`src/rtl/pipe_control_unit.sv`:
```
// Pipelined control for the five-stage WISC-F24 core: decodes the ID opcode, carries the
// control bundle through ID/EX, EX/MEM and MEM/WB, and inserts load-use / squash / halt bubbles.
module pipe_control_unit #(
  parameter int REG_W          = 4,
  parameter bit LOAD_USE_STALL = 1'b1,
  parameter bit HALT_AT_WB     = 1'b1
) (
  input  logic             clk,
  input  logic             rst_n,
  input  logic [15:0]      id_instr,
  input  logic             id_valid,
  input  logic             flush_ifid,
  input  logic             stall_ext,
  output logic             id_branch,
  output logic             id_branchr,
  output logic             id_pcs,
  output logic             stall_if_id,
  output logic             fetch_stop,
  output logic             ex_valid,
  output logic             ex_alu_src,
  output logic             ex_llb_en,
  output logic             ex_hlb_en,
  output logic             ex_reg_dst,
  output logic [2:0]       ex_flag_en,
  output logic [REG_W-1:0] ex_rd,
  output logic             mem_valid,
  output logic             mem_read,
  output logic             mem_write,
  output logic             wb_valid,
  output logic             wb_reg_write,
  output logic             wb_mem_to_reg,
  output logic             wb_pcs,
  output logic [REG_W-1:0] wb_rd,
  output logic             halted
);

  typedef struct packed {
    logic             alu_src, llb_en, hlb_en, reg_dst;
    logic [2:0]       flag_en;
    logic             mem_read, mem_write, reg_write, mem_to_reg, pcs, halt;
    logic [REG_W-1:0] rd;
  } ex_t;

  typedef struct packed {
    logic             mem_read, mem_write, reg_write, mem_to_reg, pcs, halt;
    logic [REG_W-1:0] rd;
  } mem_t;

  typedef struct packed {
    logic             reg_write, mem_to_reg, pcs;
    logic [REG_W-1:0] rd;
  } wb_t;

  logic [3:0]       opc;
  logic [REG_W-1:0] f_rd, f_rs, f_rt;
  ex_t              dec;
  logic             dec_branch, dec_branchr;
  logic             use_rs, use_rt, use_rd;
  logic             rd_hit, load_use, kill;

  ex_t              ex_q, ex_d;
  mem_t             mem_q, mem_d;
  wb_t              wb_q, wb_d;
  logic [2:0]       vld_pipe_q, vld_pipe_d;   // [0]=ID/EX, [1]=EX/MEM, [2]=MEM/WB
  logic             fetch_stop_q, fetch_stop_d;
  logic             halted_q, halted_d;

  assign opc  = id_instr[15:12];
  assign f_rd = id_instr[8 +: REG_W];
  assign f_rs = id_instr[4 +: REG_W];
  assign f_rt = id_instr[0 +: REG_W];

  always_comb begin
    dec         = '0;
    dec_branch  = 1'b0;
    dec_branchr = 1'b0;
    use_rs      = 1'b0;
    use_rt      = 1'b0;
    use_rd      = 1'b0;
    case (opc)
      4'b0000, 4'b0001, 4'b0010, 4'b0011, 4'b0111: begin
        dec.reg_dst = 1'b1; dec.reg_write = 1'b1; use_rs = 1'b1; use_rt = 1'b1;
      end
      4'b0100, 4'b0101, 4'b0110: begin
        dec.reg_dst = 1'b1; dec.reg_write = 1'b1; dec.alu_src = 1'b1; use_rs = 1'b1;
      end
      4'b1000: begin
        dec.reg_write = 1'b1; dec.alu_src = 1'b1; dec.mem_read = 1'b1;
        dec.mem_to_reg = 1'b1; use_rs = 1'b1;
      end
      4'b1001: begin
        dec.alu_src = 1'b1; dec.mem_write = 1'b1; use_rs = 1'b1; use_rd = 1'b1;
      end
      4'b1010: begin
        dec.reg_dst = 1'b1; dec.reg_write = 1'b1; dec.alu_src = 1'b1;
        dec.llb_en = 1'b1; use_rd = 1'b1;
      end
      4'b1011: begin
        dec.reg_dst = 1'b1; dec.reg_write = 1'b1; dec.alu_src = 1'b1;
        dec.hlb_en = 1'b1; use_rd = 1'b1;
      end
      4'b1100: dec_branch = 1'b1;
      4'b1101: begin dec_branch = 1'b1; dec_branchr = 1'b1; use_rs = 1'b1; end
      4'b1110: begin dec.reg_write = 1'b1; dec.pcs = 1'b1; end
      default: dec.halt = 1'b1;
    endcase
    case (opc)
      4'b0000, 4'b0001:                   dec.flag_en = 3'b111;
      4'b0010, 4'b0100, 4'b0101, 4'b0110: dec.flag_en = 3'b001;
      default:                            dec.flag_en = 3'b000;
    endcase
    if (dec.reg_write) dec.rd = f_rd;
  end

  // A load in EX whose destination feeds any register this ID instruction reads.
  assign rd_hit   = (use_rs && (ex_q.rd == f_rs)) || (use_rt && (ex_q.rd == f_rt)) ||
                    (use_rd && (ex_q.rd == f_rd));
  assign load_use = LOAD_USE_STALL && vld_pipe_q[0] && ex_q.mem_read && rd_hit && !flush_ifid;
  assign kill     = !id_valid || flush_ifid || fetch_stop_q || load_use;

  assign id_branch   = dec_branch  && !kill;
  assign id_branchr  = dec_branchr && !kill;
  assign id_pcs      = dec.pcs     && !kill;
  assign stall_if_id = load_use && !stall_ext;

  always_comb begin
    ex_d         = ex_q;
    mem_d        = mem_q;
    wb_d         = wb_q;
    vld_pipe_d   = vld_pipe_q;
    fetch_stop_d = fetch_stop_q;
    halted_d     = halted_q;
    if (!stall_ext) begin
      ex_d       = kill ? '0 : dec;
      mem_d      = '{mem_read: ex_q.mem_read, mem_write: ex_q.mem_write,
                     reg_write: ex_q.reg_write, mem_to_reg: ex_q.mem_to_reg,
                     pcs: ex_q.pcs, halt: ex_q.halt, rd: ex_q.rd};
      wb_d       = '{reg_write: mem_q.reg_write, mem_to_reg: mem_q.mem_to_reg,
                     pcs: mem_q.pcs, rd: mem_q.rd};
      vld_pipe_d = {vld_pipe_q[1:0], !kill};
      if (dec.halt && !kill) fetch_stop_d = 1'b1;
      if (HALT_AT_WB ? (vld_pipe_q[1] && mem_q.halt) : (dec.halt && !kill)) halted_d = 1'b1;
    end
  end

  always_ff @(posedge clk or negedge rst_n) begin
    if (!rst_n) begin
      ex_q         <= '0;
      mem_q        <= '0;
      wb_q         <= '0;
      vld_pipe_q   <= '0;
      fetch_stop_q <= 1'b0;
      halted_q     <= 1'b0;
    end else begin
      ex_q         <= ex_d;
      mem_q        <= mem_d;
      wb_q         <= wb_d;
      vld_pipe_q   <= vld_pipe_d;
      fetch_stop_q <= fetch_stop_d;
      halted_q     <= halted_d;
    end
  end

  assign fetch_stop    = fetch_stop_q;
  assign halted        = halted_q;
  assign ex_valid      = vld_pipe_q[0];
  assign ex_alu_src    = ex_q.alu_src;
  assign ex_llb_en     = ex_q.llb_en;
  assign ex_hlb_en     = ex_q.hlb_en;
  assign ex_reg_dst    = ex_q.reg_dst;
  assign ex_flag_en    = ex_q.flag_en;
  assign ex_rd         = ex_q.rd;
  assign mem_valid     = vld_pipe_q[1];
  assign mem_read      = mem_q.mem_read;
  assign mem_write     = mem_q.mem_write;
  assign wb_valid      = vld_pipe_q[2];
  assign wb_reg_write  = wb_q.reg_write;
  assign wb_mem_to_reg = wb_q.mem_to_reg;
  assign wb_pcs        = wb_q.pcs;
  assign wb_rd         = wb_q.rd;

endmodule
```
`config.mk`:
```
export PLATFORM = ihp-sg13g2
export DESIGN_NAME = pipe_control_unit
export DESIGN_NICKNAME = d
export VERILOG_FILES = /design/src/rtl/pipe_control_unit.sv
export SDC_FILE = /design/constraint.sdc
export NUM_CORES = 1
export LEC_CHECK = 0
export BUFFER_PORTS_ARGS = -buffer_cell sg13g2_buf_4
export CORE_ASPECT_RATIO = 1.75
export CORE_MARGIN = 24
export CORE_UTILIZATION = 45
export DETAILED_ROUTE_END_ITERATION = 6
export GPL_TIMING_DRIVEN = 0
export PLACE_DENSITY = 0.72
export SYNTH_ARGS = -nofsm -noshare
export SYNTH_HDL_FRONTEND = slang
export SYNTH_SLANG_ARGS = --single-unit
```
`constraint.sdc`:
```
create_clock -name clk -period 1.1 [get_ports clk]
set_clock_uncertainty 0.05 [all_clocks]
set_input_delay 0.165 -clock clk [delete_from_list [all_inputs] [get_ports clk]]
set_output_delay 0.165 -clock clk [all_outputs]
set_load 0.02 [all_outputs]
```
==> results of run 1 <==
-- cell usage after synthesis (all sizes together) (2+ instances only) --
cell type and instances:
a21o 4, nor3 5, nor4 2, o21ai 12, dfrbpq 36, nor2 5, nor2b 5, nand2 21
nand2b 3, nand3b 4, nand3 2, or2 3, xnor2 3, inv 7, mux2 18, buf 13
xor2 9, nand4 4, and2 2
-- through the flow --
| stage | area, sq um | setup slack [ns] |
|---|---|---|
| 2_1_floorplan | 3130 | -0.0242 |
| 3_3_place_gp | 3830 | -0.349 |
| 3_5_place_dp | 3920 | -0.354 |
| 4_1_cts | 4360 | -0.278 |
| 5_1_grt | 4510 | -0.415 |
| 6_report | 4510 | -0.301 |
-- cells in the final DEF (no fill, tap or decap), types with 4 or more instances in the layout --
cell type,synthesis,routed
buf_4,2,60
buf_1,10,36
dfrbpq_1,36,29
nand2_1,21,18
mux2_1,18,18
o21ai_1,12,12
inv_1,7,10
xor2_1,9,9
dfrbpq_2,0,7
buf_2,0,7
buf_8,1,5
nor2b_1,5,4
nand3b_1,4,4
nand4_1,4,4
a21o_1,4,4
-- area by class of cell --
type / instances / area (sq um)
Clock inverter: 4 / 21.8
Sequential cell: 36 / 1780
Fill cell: 304 / 2140
Buffer: 13 / 125
Inverter: 7 / 50.8
Clock buffer: 12 / 152
Timing Repair Buffer: 85 / 1130
Multi-Input combinational cell: 106 / 1260
-- cell families after synthesis --
group | synth area share
buffers and inverters | 0.0523
DFF | 0.565
and+or+nand+nor | 0.160
AOI/OAI and AO/OA | 0.0622
muxes | 0.105
xor gates and xnor gates | 0.0558
-- critical path, stage by stage, from the launching register on --
cell and delay, ns:
dfrbpq_2 0.19, nand3b_1 0.10, buf_4 0.11, nor3_2 0.08, nand4_1 0.12, buf_4 0.12
nand3_1 0.04, nor2b_2 0.13, buf_8 0.10
-- timing repair --
action                                  in CTS  in global routing
pin swaps                                   16                 16
endpoints found under the setup margin      26                 26
setup buffers                               20                  8
gates resized for setup                     17                 17
-- power groups by stage --
stage | combinational (uW) | clock [uW] | sequential [uW]
finish | 340 | 635 | 1900
global route | 369 | 716 | 1910
CTS | 335 | 648 | 1900
detailed placement | 314 | 0 | 1920
global placement | 297 | 0 | 1920
floorplan | 125 | 0 | 1940
-- worst min-delay path by stage --
stage	cells past startpoint	slack (ns)	to
2_1_floorplan	0	0.21	ex_alu_src
3_3_place_gp	1	0.23	halted
3_5_place_dp	1	0.23	halted
4_1_cts	3	0.07	ex_rd[0]
5_1_grt	3	0.06	ex_rd[2]
6_report	3	0.08	ex_rd[0]
-- per-layer routing --
metal	vias up	share of wire
Metal5	-	0
Metal4	0	0.069
Metal3	55	0.38
Metal2	695	0.55
Metal1	772	-
==> impl_summary.txt, run 1 <==
----------------------------------------------------
[Clock network]
  Clock Sinks ... 36
  Clock tree root buffer cell ... buf_4
  Clock transition time at the flip-flop clock pins of the worst setup and hold paths ... 0.04 ns
  Num CTS Buffers ... 9
  Total of hold buffers inserted after clock tree synthesis ... 0
  Total number of H-tree levels ... 3
  Clock buffer depth ... 2
  Insertion delay of the later-clocked pin in the worst-skew pair ... 0.22 ns
  Clock tree from TritonCTS ... done

[STA]
  Upper clock frequency limit ... 0.714 GHz
  Worst Max-Slew Pin Slew ... 0.226 ns
  Hold Violations, Final ... 0
  Minimum clock period after layout ... 1.40 ns
  Unrepaired setup endpoints after global routing ... true
  Final setup TNS ... -3.01 ns
  Worst Setup Slack, final ... -0.301 ns
  Number of pins exceeding their max-slew limit in the final report ... 0
  Final worst path period share ... 1.27
  Count of final setup violators ... 15
  Worst slew margin ... 0.910
  Final Hold Slack ... 0.0782 ns
  Max-fanout violation count ... 0

[GRT]
  Routing usage on Metal4 ... 0.00728
  Number of global-route vias before repair ... 1574
  Fraction of Metal2 tracks used by global routing ... 0.170
  Initial antenna violation count ... 0
  Wire length of the first global-routing pass ... 11.1 mm
  GRT Residual Overflow ... 0
  Total track usage ... 0.0605
  Pin count of the biggest net entering global routing ... 9
  Global-route track usage on Metal3 ... 0.0785
  Most used routing layer ... Metal2

[Synth]
  Syn Area/Cell ... 19.3 sq um
  Post-synth design cell area ... 0.00312 sq mm
  Syn Inst Count ... 162
  Net count of the mapped netlist ... 183
  Sequential element share of the synthesized area ... 0.565
  Number of register bits inferred by synthesis ... 36
  Cell taking the most area after synthesis ... dfrbpq_1
  Dominant cells by area after synthesis ... dfrbpq_1, mux2_1, nand2_1, xor2_1, o21ai_1
  Synth Warn # ... 1
  Synth cell types ... 26
  Area share of the largest cell type after synthesis ... 0.565
  Ys flop type ... dfrbpq_1

[Detailed routing]
  Number of violations reported at the end of detailed-routing iteration 0 ... 84
  Number of nets with antenna violations after routing ... 0
  Routed length on Metal3 ... 2.80 mm
  Routed Metal2 length ... 4.03 mm
  Wire length after detailed routing ... 7.33 mm
  Length of routed Metal4 wiring ... 506 um
  Post-detailed-route via-to-cell ratio ... 5.79
  First drt pass iteration count ... 4
  Routed WL per cell ... 27.9 um
  Routed vias ... 1522
  Total DRC errors in the routed layout ... 0

[Cells and area]
  Area growth syn-to-layout ... 44.6%
  Antenna Diode Count ... 0
  Most flops, register ... mem_q
  Share of the core filled with cells in the final layout ... 0.678
  Largest registers in the final layout ... mem_q x7, ex_q x5
  Fraction of layout cells with a size suffix above 1 ... 0.357
  Final Non-Filler Cells ... 263
  Fin nets ... 279
  Number of flip-flops under the largest register name ... 7

[Worst setup path]
  Worst Setup Start Kind ... register
  Worst setup path startpoint ... ex_q[9]
  Reg-to-reg slack, setup ... -0.25 ns
  Worst reg2reg path startpoint ... ex_q[9]
  Path type of the worst setup path ... register to output port
  Arrival time worst endpoint ... 1.19 ns
  Worst R2R End ... ex_flag_en[0]
  CP Max Fanout ... 3
  Endpoint kind of the worst setup timing path ... output port
  Path depth of the worst reg2reg path ... 12
  Endpoint of the worst setup timing path ... stall_if_id
  WP data required ... 0.88 ns

[Die]
  Starting density of the core ... 0.469
  Num rows ... 28
  Area of the placeable core ... 0.00666 sq mm
  Die X ... 111 um
  Vertical die dimension ... 158 um
  I/O Pins ... 50
  Tapcells ... 0
  Die area ... 0.0176 sq mm

[Pwr]
  Part of the total power dissipated in the clock network ... 0.221
  Combinational share of power ... 0.118
  Worst IR drop on VDD ... 15500 uV
  Design Power ... 2880 uW
  Fraction of power consumed by sequential logic ... 0.661
  Net switching power ... 483 uW
  Static leakage ... 0.174 uW
  Switching power as a share of total power ... 0.168
  Power Density ... 637 mW/mm^2
  Internal power ... 2390 uW

[Min path]
  Path type of the worst min-delay path ... input pin to register
  Critical hold path startpoint ... id_instr[8]

[Placed design]
  Final HPWL DP ... 5.56 mm
  Number of cells after detailed placement ... 223
  I/O Buffers ... 48
  GPL Wtd Cong ... 0.507

[Run status]
  Violations in the final reports ... setup timing
  Run status ... finished, violations left

[Job]
  Number of max-capacitance violations reported ... 0

----------------------------------------------------
Note: power is estimated with default switching activity, not from simulation.
==> inputs of run 2 (changes only) <==
--- a/config.mk
+++ b/config.mk
@@ -11,7 +11,7 @@
 export CORE_UTILIZATION = 45
 export DETAILED_ROUTE_END_ITERATION = 6
 export GPL_TIMING_DRIVEN = 0
-export PLACE_DENSITY = 0.72
+export PLACE_DENSITY = 0.69
 export SYNTH_ARGS = -nofsm -noshare
 export SYNTH_HDL_FRONTEND = slang
 export SYNTH_SLANG_ARGS = --single-unit
==> constraint.sdc (replaced) <==
create_clock -name clk -period 1.3 [get_ports clk]
set_clock_uncertainty 0.05 [all_clocks]
set_input_delay 0.195 -clock clk [delete_from_list [all_inputs] [get_ports clk]]
set_output_delay 0.195 -clock clk [all_outputs]
set_load 0.02 [all_outputs]
==> run 2 against run 1 <==
Effect of this change: the run still ends with setup timing unresolved; cell count is 3.8% lower; via count is 5.8% lower; setup slack better by 0.20 ns; global-route usage is 0.23 points lower; cell area is 3.9% lower; flip-flop and latch count stayed put; wire length is 7.6% lower; register-to-register slack better by 0.22 ns; first-iteration DRC count is 29% higher; critical endpoint unchanged.
==> impl_summary.txt, run 2 (synthesis gave the netlist of run 1 again) <==
----------------------------------------------------
[GRT]
  Total track usage ... 0.0582 (-0.00232)
  GRT Residual Overflow ... 0 (unchanged)
  Pin count of the biggest net entering global routing ... 9 (unchanged)
  Number of global-route vias before repair ... 1524 (-3.2%)
  Wire length of the first global-routing pass ... 10.8 mm (-2.9%)
  Initial antenna violation count ... 0 (unchanged)

[Placed design]
  Final HPWL DP ... 5.31 mm (-4.6%)
  GPL Wtd Cong ... 0.508 (+0.16%)
  Dpl cell area ... 0.00391 sq mm (-0.28%)
  I/O Buffers ... 48 (unchanged)

[Worst setup path]
  Worst Setup Start Kind ... register
  Family of cells with the greatest summed delay on the critical path ... simple AND/OR/NAND/NOR gates
  Worst path bufs/invs ... 2 (-1)
  Crit. path cell count ... 7 (-1)
  Endpoint kind of the worst setup timing path ... output port
  Path type of the worst setup path ... register to output port
  CP Max Fanout ... 2 (-1)
  Sequence of cells on the critical path ... nand3b_1 -> buf_2 -> nor3_2 -> nand4_1 -> nand3_1 -> nor2b_2 -> buf_8
  Path depth of the worst reg2reg path ... 8 (-4)
  CP max stage cell ... dfrbpq_2
  WP data required ... 1.05 ns (+0.17 ns)
  Crit path largest cell delay ... 0.19 ns (about the same)
  Arrival time worst endpoint ... 1.15 ns (-0.04 ns)

[STA]
  Worst Max-Slew Pin Slew ... 0.277 ns (+0.0510 ns)
  Minimum clock period after layout ... 1.40 ns
  Worst Setup Slack, final ... -0.0996 ns (+0.202 ns)
  Count of final setup violators ... 10 (-5)
  Hold Violations, Final ... 0 (unchanged)
  Number of pins exceeding their max-slew limit in the final report ... 0 (unchanged)
  Worst slew margin ... 0.890 (-0.0204)
  Upper clock frequency limit ... 0.715 GHz
  Max-fanout violation count ... 0 (unchanged)
  Unrepaired setup endpoints after global routing ... true
  Final worst path period share ... 1.08

[Cells and area]
  Area growth syn-to-layout ... 38.9%
  Most flops, register ... mem_q
  Fraction of layout cells with a size suffix above 1 ... 0.344 (-0.0135)
  Largest registers in the final layout ... mem_q x7, ex_q x5
  Antenna Diode Count ... 0 (unchanged)
  Commonest cells after routing, fill and taps aside ... buf_4, buf_1, dfrbpq_1, nand2_1, mux2_1
  Fin nets ... 272 (-2.5%)
  Number of flip-flops under the largest register name ... 7 (unchanged)
  Cell area after layout ... 0.00434 sq mm (-3.9%)
  Share of the core filled with cells in the final layout ... 0.652 (-0.0267)
  Most frequent standard cell in the layout excluding fill and tap cells ... buf_4

[Min path]
  Number of instances on the worst hold path ... 3 (unchanged)
  Path type of the worst min-delay path ... input pin to register

[Clock network]
  Clock transition time at the flip-flop clock pins of the worst setup and hold paths ... 0.04 ns (about the same)
  Clock tree root buffer cell ... buf_4
  Total number of H-tree levels ... 3 (unchanged)
  Clock Sinks ... 36 (unchanged)
  Total of hold buffers inserted after clock tree synthesis ... 0 (unchanged)
  Num CTS Buffers ... 9 (unchanged)
  Clock tree from TritonCTS ... done
  Clock buffer depth ... 2 (unchanged)
  Insertion delay of the later-clocked pin in the worst-skew pair ... 0.21 ns (about the same)

[Detailed routing]
  Total DRC errors in the routed layout ... 0 (unchanged)
  Post-detailed-route via-to-cell ratio ... 5.67 (-2.1%)
  Wire length after detailed routing ... 6.77 mm (-7.6%)
  Number of violations reported at the end of detailed-routing iteration 0 ... 108 (+29%)
  First drt pass iteration count ... 4 (unchanged)
  Number of nets with antenna violations after routing ... 0 (unchanged)
  Routed vias ... 1434 (-5.8%)
  Routed WL per cell ... 26.8 um (-4.0%)

[Die]
  Die area ... 0.0176 sq mm (unchanged)
  I/O Pins ... 50 (unchanged)
  Starting density of the core ... 0.469 (unchanged)
  Area of the placeable core ... 0.00666 sq mm (unchanged)
  Die X ... 111 um (unchanged)
  Vertical die dimension ... 158 um (unchanged)
  Num rows ... 28 (unchanged)
  Tapcells ... 0 (unchanged)

[Run status]
  Run status ... finished, violations left
  Violations in the final reports ... setup timing

[Pwr]
  Power Density ... 552 mW/mm^2 (-13%)
  Static leakage ... 0.178 uW (+2.4%)
  Worst IR drop on VDD ... 4290 uV (-72%)

[Job]
  Number of max-capacitance violations reported ... 0 (unchanged)

----------------------------------------------------
[run 2: changes by cell type in the layout (fill, tap and decap cells not counted), sizes merged]
| cell | delta |
|---|---|
| buf | -10 |
[run 2: what timing repair did]
action                                  CTS  global route
endpoints found under the setup margin   12            17
pin swaps                                 9            12
resized for setup                        14            15
setup buffers                            19             5
[run 2: per-layer routing]
layer	vias up	global-route usage	routed length, um
Metal4	0	0	183
Metal3	26	0.0811	2780
Metal5	-	0	0
Metal1	756	-	-
Metal2	652	0.163	3810
[run 2: report_power, final]
part	total, uW	switching (uW)	internal (uW)
Clock	509	246	263
Combinational	278	128	150
Sequential	1610	28.1	1580
[run 2: layout make-up]
| class | instances | area (sq um) |
|---|---|---|
| plain buffers | 13 | 125 |
| clock buffers | 9 | 131 |
| repair buffers | 78 | 985 |
| multi-input cells | 106 | 1250 |
| clock inverters | 4 | 21.8 |
| fillers | 326 | 2320 |
| flip-flops and latches | 36 | 1780 |
| inverters | 7 | 43.5 |
[run 2: per-stage QoR]
stage / cells / power [uW] / TNS, ns / hold slack (ns) / worst slack (ns)
after floorplan: 162 / 1740 / 0 / 0.215 / 0.0251
after detailed placement: 223 / 1890 / -1.90 / 0.228 / -0.210
final: 253 / 2400 / -0.421 / 0.107 / -0.0996
after global routing: 253 / 2490 / -1.55 / 0.0916 / -0.206
after CTS: 255 / 2400 / -0.447 / 0.0986 / -0.112
after global placement: 210 / 1870 / -1.19 / 0.227 / -0.221
[run 2: path summary, 6_finish.rpt]
check                         startpoint            end  slack (ns)
max reg2reg                     ex_rd[3]  ex_flag_en[1]       -0.03
max in group asynchronous          rst_n       ex_rd[1]        0.38
min                          id_instr[8]       ex_rd[0]        0.11
min reg2reg                       halted         halted        0.24
max                        vld_pipe_q[0]    stall_if_id        -0.1
min in group asynchronous          rst_n  vld_pipe_q[2]        0.27
[run 2: worst min-delay path, cell delays in order]
cell and delay [ns]:
buf_4 0.06, inv_1 0.03, o21ai_1 0.05
==> inputs of run 3 (changes only) <==
--- a/config.mk
+++ b/config.mk
@@ -9,9 +9,11 @@
 export CORE_ASPECT_RATIO = 1.75
 export CORE_MARGIN = 24
 export CORE_UTILIZATION = 45
+export CTS_BUF_LIST = sg13g2_buf_8
 export DETAILED_ROUTE_END_ITERATION = 6
 export GPL_TIMING_DRIVEN = 0
 export PLACE_DENSITY = 0.69
+export SETUP_SLACK_MARGIN = 0.1
 export SYNTH_ARGS = -nofsm -noshare
 export SYNTH_HDL_FRONTEND = slang
 export SYNTH_SLANG_ARGS = --single-unit
==> run 3 against run 2 <==
Effect of this change: the flow still finishes with violations (setup timing); maximum frequency increased by 4.4%; global-route usage about the same; total power increased by 13%; non-clock buffer count increased by 3; sequential share of layout area decreased by 1.1 points; cell area increased by 2.8%; critical endpoint unchanged; largest cell class unchanged; highest routed layer unchanged.
==> impl_summary.txt, run 3 (synthesis gave the netlist of run 1 again) <==
----------------------------------------------------
[Worst setup path]
  Path type of the worst setup path ... register to output port
  Worst Setup Start Kind ... register
  Endpoint kind of the worst setup timing path ... output port
  WP data required ... 1.05 ns (about the same)
  Worst path bufs/invs ... 2 (unchanged)
  Arrival time worst endpoint ... 1.10 ns (-0.05 ns)
  CP max stage cell ... dfrbpq_2
  Sequence of cells on the critical path ... nand3b_1 -> buf_4 -> nor4_2 -> nand4_1 -> nand3_1 -> nor2b_2 -> buf_8
  CP Max Fanout ... 3 (+1)
  Family of cells with the greatest summed delay on the critical path ... simple AND/OR/NAND/NOR gates
  Crit path largest cell delay ... 0.18 ns (about the same)

[Die]
  Vertical die dimension ... 158 um (unchanged)
  Die X ... 111 um (unchanged)
  I/O Pins ... 50 (unchanged)
  Tapcells ... 0 (unchanged)
  Num rows ... 28 (unchanged)
  Area of the placeable core ... 0.00666 sq mm (unchanged)
  Die area ... 0.0176 sq mm (unchanged)
  Starting density of the core ... 0.469 (unchanged)

[Run status]
  Violations in the final reports ... setup timing
  Run status ... finished, violations left

[Cells and area]
  Fraction of layout cells with a size suffix above 1 ... 0.348 (+0.00378)
  Antenna Diode Count ... 0 (unchanged)
  Fill cell instance count of the final layout ... 315 (-3.4%)
  Number of flip-flops under the largest register name ... 7 (unchanged)
  Final Non-Filler Cells ... 256 (+1.2%)
  Area growth syn-to-layout ... 42.7%
  Fin nets ... 275 (+1.1%)
  Commonest cells after routing, fill and taps aside ... buf_4, buf_1, dfrbpq_1, mux2_1, nand2_1
  Largest registers in the final layout ... mem_q x7, ex_q x5
  Share of the core filled with cells in the final layout ... 0.670 (+0.0180)
  Most flops, register ... mem_q
  Most frequent standard cell in the layout excluding fill and tap cells ... buf_4

[Detailed routing]
  First drt pass iteration count ... 4 (unchanged)
  Length of routed Metal4 wiring ... 189 um (+3.3%)
  Number of nets with antenna violations after routing ... 0 (unchanged)
  Wire length after detailed routing ... 7.02 mm (+3.6%)
  Routed vias ... 1455 (+1.5%)
  Routed Metal2 length ... 4.07 mm (+6.7%)
  Routed length on Metal3 ... 2.76 mm (-0.61%)
  Post-detailed-route via-to-cell ratio ... 5.68 (+0.28%)
  Total DRC errors in the routed layout ... 0 (unchanged)
  Routed WL per cell ... 27.4 um (+2.4%)
  Number of violations reported at the end of detailed-routing iteration 0 ... 127 (+18%)

[GRT]
  Initial antenna violation count ... 0 (unchanged)
  Number of global-route vias before repair ... 1489 (-2.3%)
  Total track usage ... 0.0587 (+0.000477)
  GRT Residual Overflow ... 0 (unchanged)
  Wire length of the first global-routing pass ... 10.6 mm (-1.7%)
  Pin count of the biggest net entering global routing ... 9 (unchanged)

[STA]
  Max-fanout violation count ... 0 (unchanged)
  Number of pins exceeding their max-slew limit in the final report ... 0 (unchanged)
  Final setup TNS ... -0.0925 ns (+0.329 ns)
  Minimum clock period after layout ... 1.34 ns (-0.0589 ns)
  Worst slew margin ... 0.909 (+0.0196)
  Upper clock frequency limit ... 0.746 GHz (+4.4%)
  Final Hold Slack ... 0.155 ns (+0.0478 ns)
  Worst Setup Slack, final ... -0.0407 ns (+0.0589 ns)
  Worst Max-Slew Pin Slew ... 0.228 ns (-0.0490 ns)
  Count of final setup violators ... 3 (-7)
  Final worst path period share ... 1.03 (-0.0453)
  Unrepaired setup endpoints after global routing ... true
  Hold Violations, Final ... 0 (unchanged)

[Placed design]
  Number of cells after detailed placement ... 222 (-0.45%)
  I/O Buffers ... 48 (unchanged)
  GPL Wtd Cong ... 0.511 (+0.63%)
  Final HPWL DP ... 5.33 mm (+0.36%)

[Clock network]
  Clock buffer depth ... 2 (unchanged)
  Clock tree root buffer cell ... buf_8
  Insertion delay of the later-clocked pin in the worst-skew pair ... 0.17 ns (-0.04 ns)
  Clock Sinks ... 36 (unchanged)
  Num CTS Buffers ... 9 (unchanged)
  Total number of H-tree levels ... 3 (unchanged)
  Clock tree from TritonCTS ... done
  Clock transition time at the flip-flop clock pins of the worst setup and hold paths ... 0.03 ns (about the same)

[Pwr]
  Power Density ... 609 mW/mm^2 (+10%)
  Static leakage ... 0.174 uW (-2.4%)
  Worst IR drop on VDD ... 4210 uV (-1.9%)

[Min path]
  Path type of the worst min-delay path ... input pin to async pin

[Job]
  Number of max-capacitance violations reported ... 0 (unchanged)

----------------------------------------------------
## run 3: what timing repair did
| action | in CTS | in global routing |
|---|---|---|
| endpoints found under the setup margin | 25 | 17 |
| hold buffers | 0 | 0 |
| hold endpoints to repair | 0 | 0 |
| setup buffers | 15 | 6 |
| pin swaps | 12 | 11 |
| resized for setup | 14 | 15 |
## run 3: metal layers
layer   GRT usage  vias to the layer above  part of all wire
Metal1          -                      755                 -
Metal2      0.166                      668              0.58
Metal3     0.0801                       32              0.39
Metal4    0.00112                        0             0.027
Metal5          0                        -                 0
## run 3: final timing paths
| check | from | endpoint | slack (ns) | cells after the start |
|---|---|---|---|---|
| worst max-delay path | ex_q[9] | stall_if_id | -0.04 | 7 |
| worst max register to register | ex_q[9] | ex_rd[1] | 0.08 | 9 |
| worst min register to register | ex_q[8] | ex_q[8] | 0.24 | 2 |
| worst min-delay path | rst_n | mem_write | 0.16 | 1 |
| min in group clk | id_instr[10] | ex_rd[2] | 0.16 | 3 |
| max in group asynchronous | rst_n | ex_alu_src | 0.48 | 3 |
## run 3: where the power goes
part / internal, uW / switching [uW]
logic: 157 / 131
clock network: 516 / 296
registers: 1580 / 27.4
total: 2260 / 455
## run 3: layout make-up
class	instances	area (sq um)	area share
clock inverters	4	21.8	0.00489
repair buffers	81	1030	0.231
multi-input cells	106	1250	0.281
clock buffers	9	212	0.0476
inverters	7	43.5	0.00977
flip-flops and latches	36	1770	0.398
plain buffers	13	125	0.0281
## run 3: stage by stage
step                power, uW  cell area, sq um  setup WS, ns
floorplan                1740              3130         0.115
global placement         1870              3820        -0.207
detailed placement       1890              3910        -0.174
CTS                      2710              4330       -0.0534
global route             2800              4460        -0.142
finish                   2710              4460       -0.0407
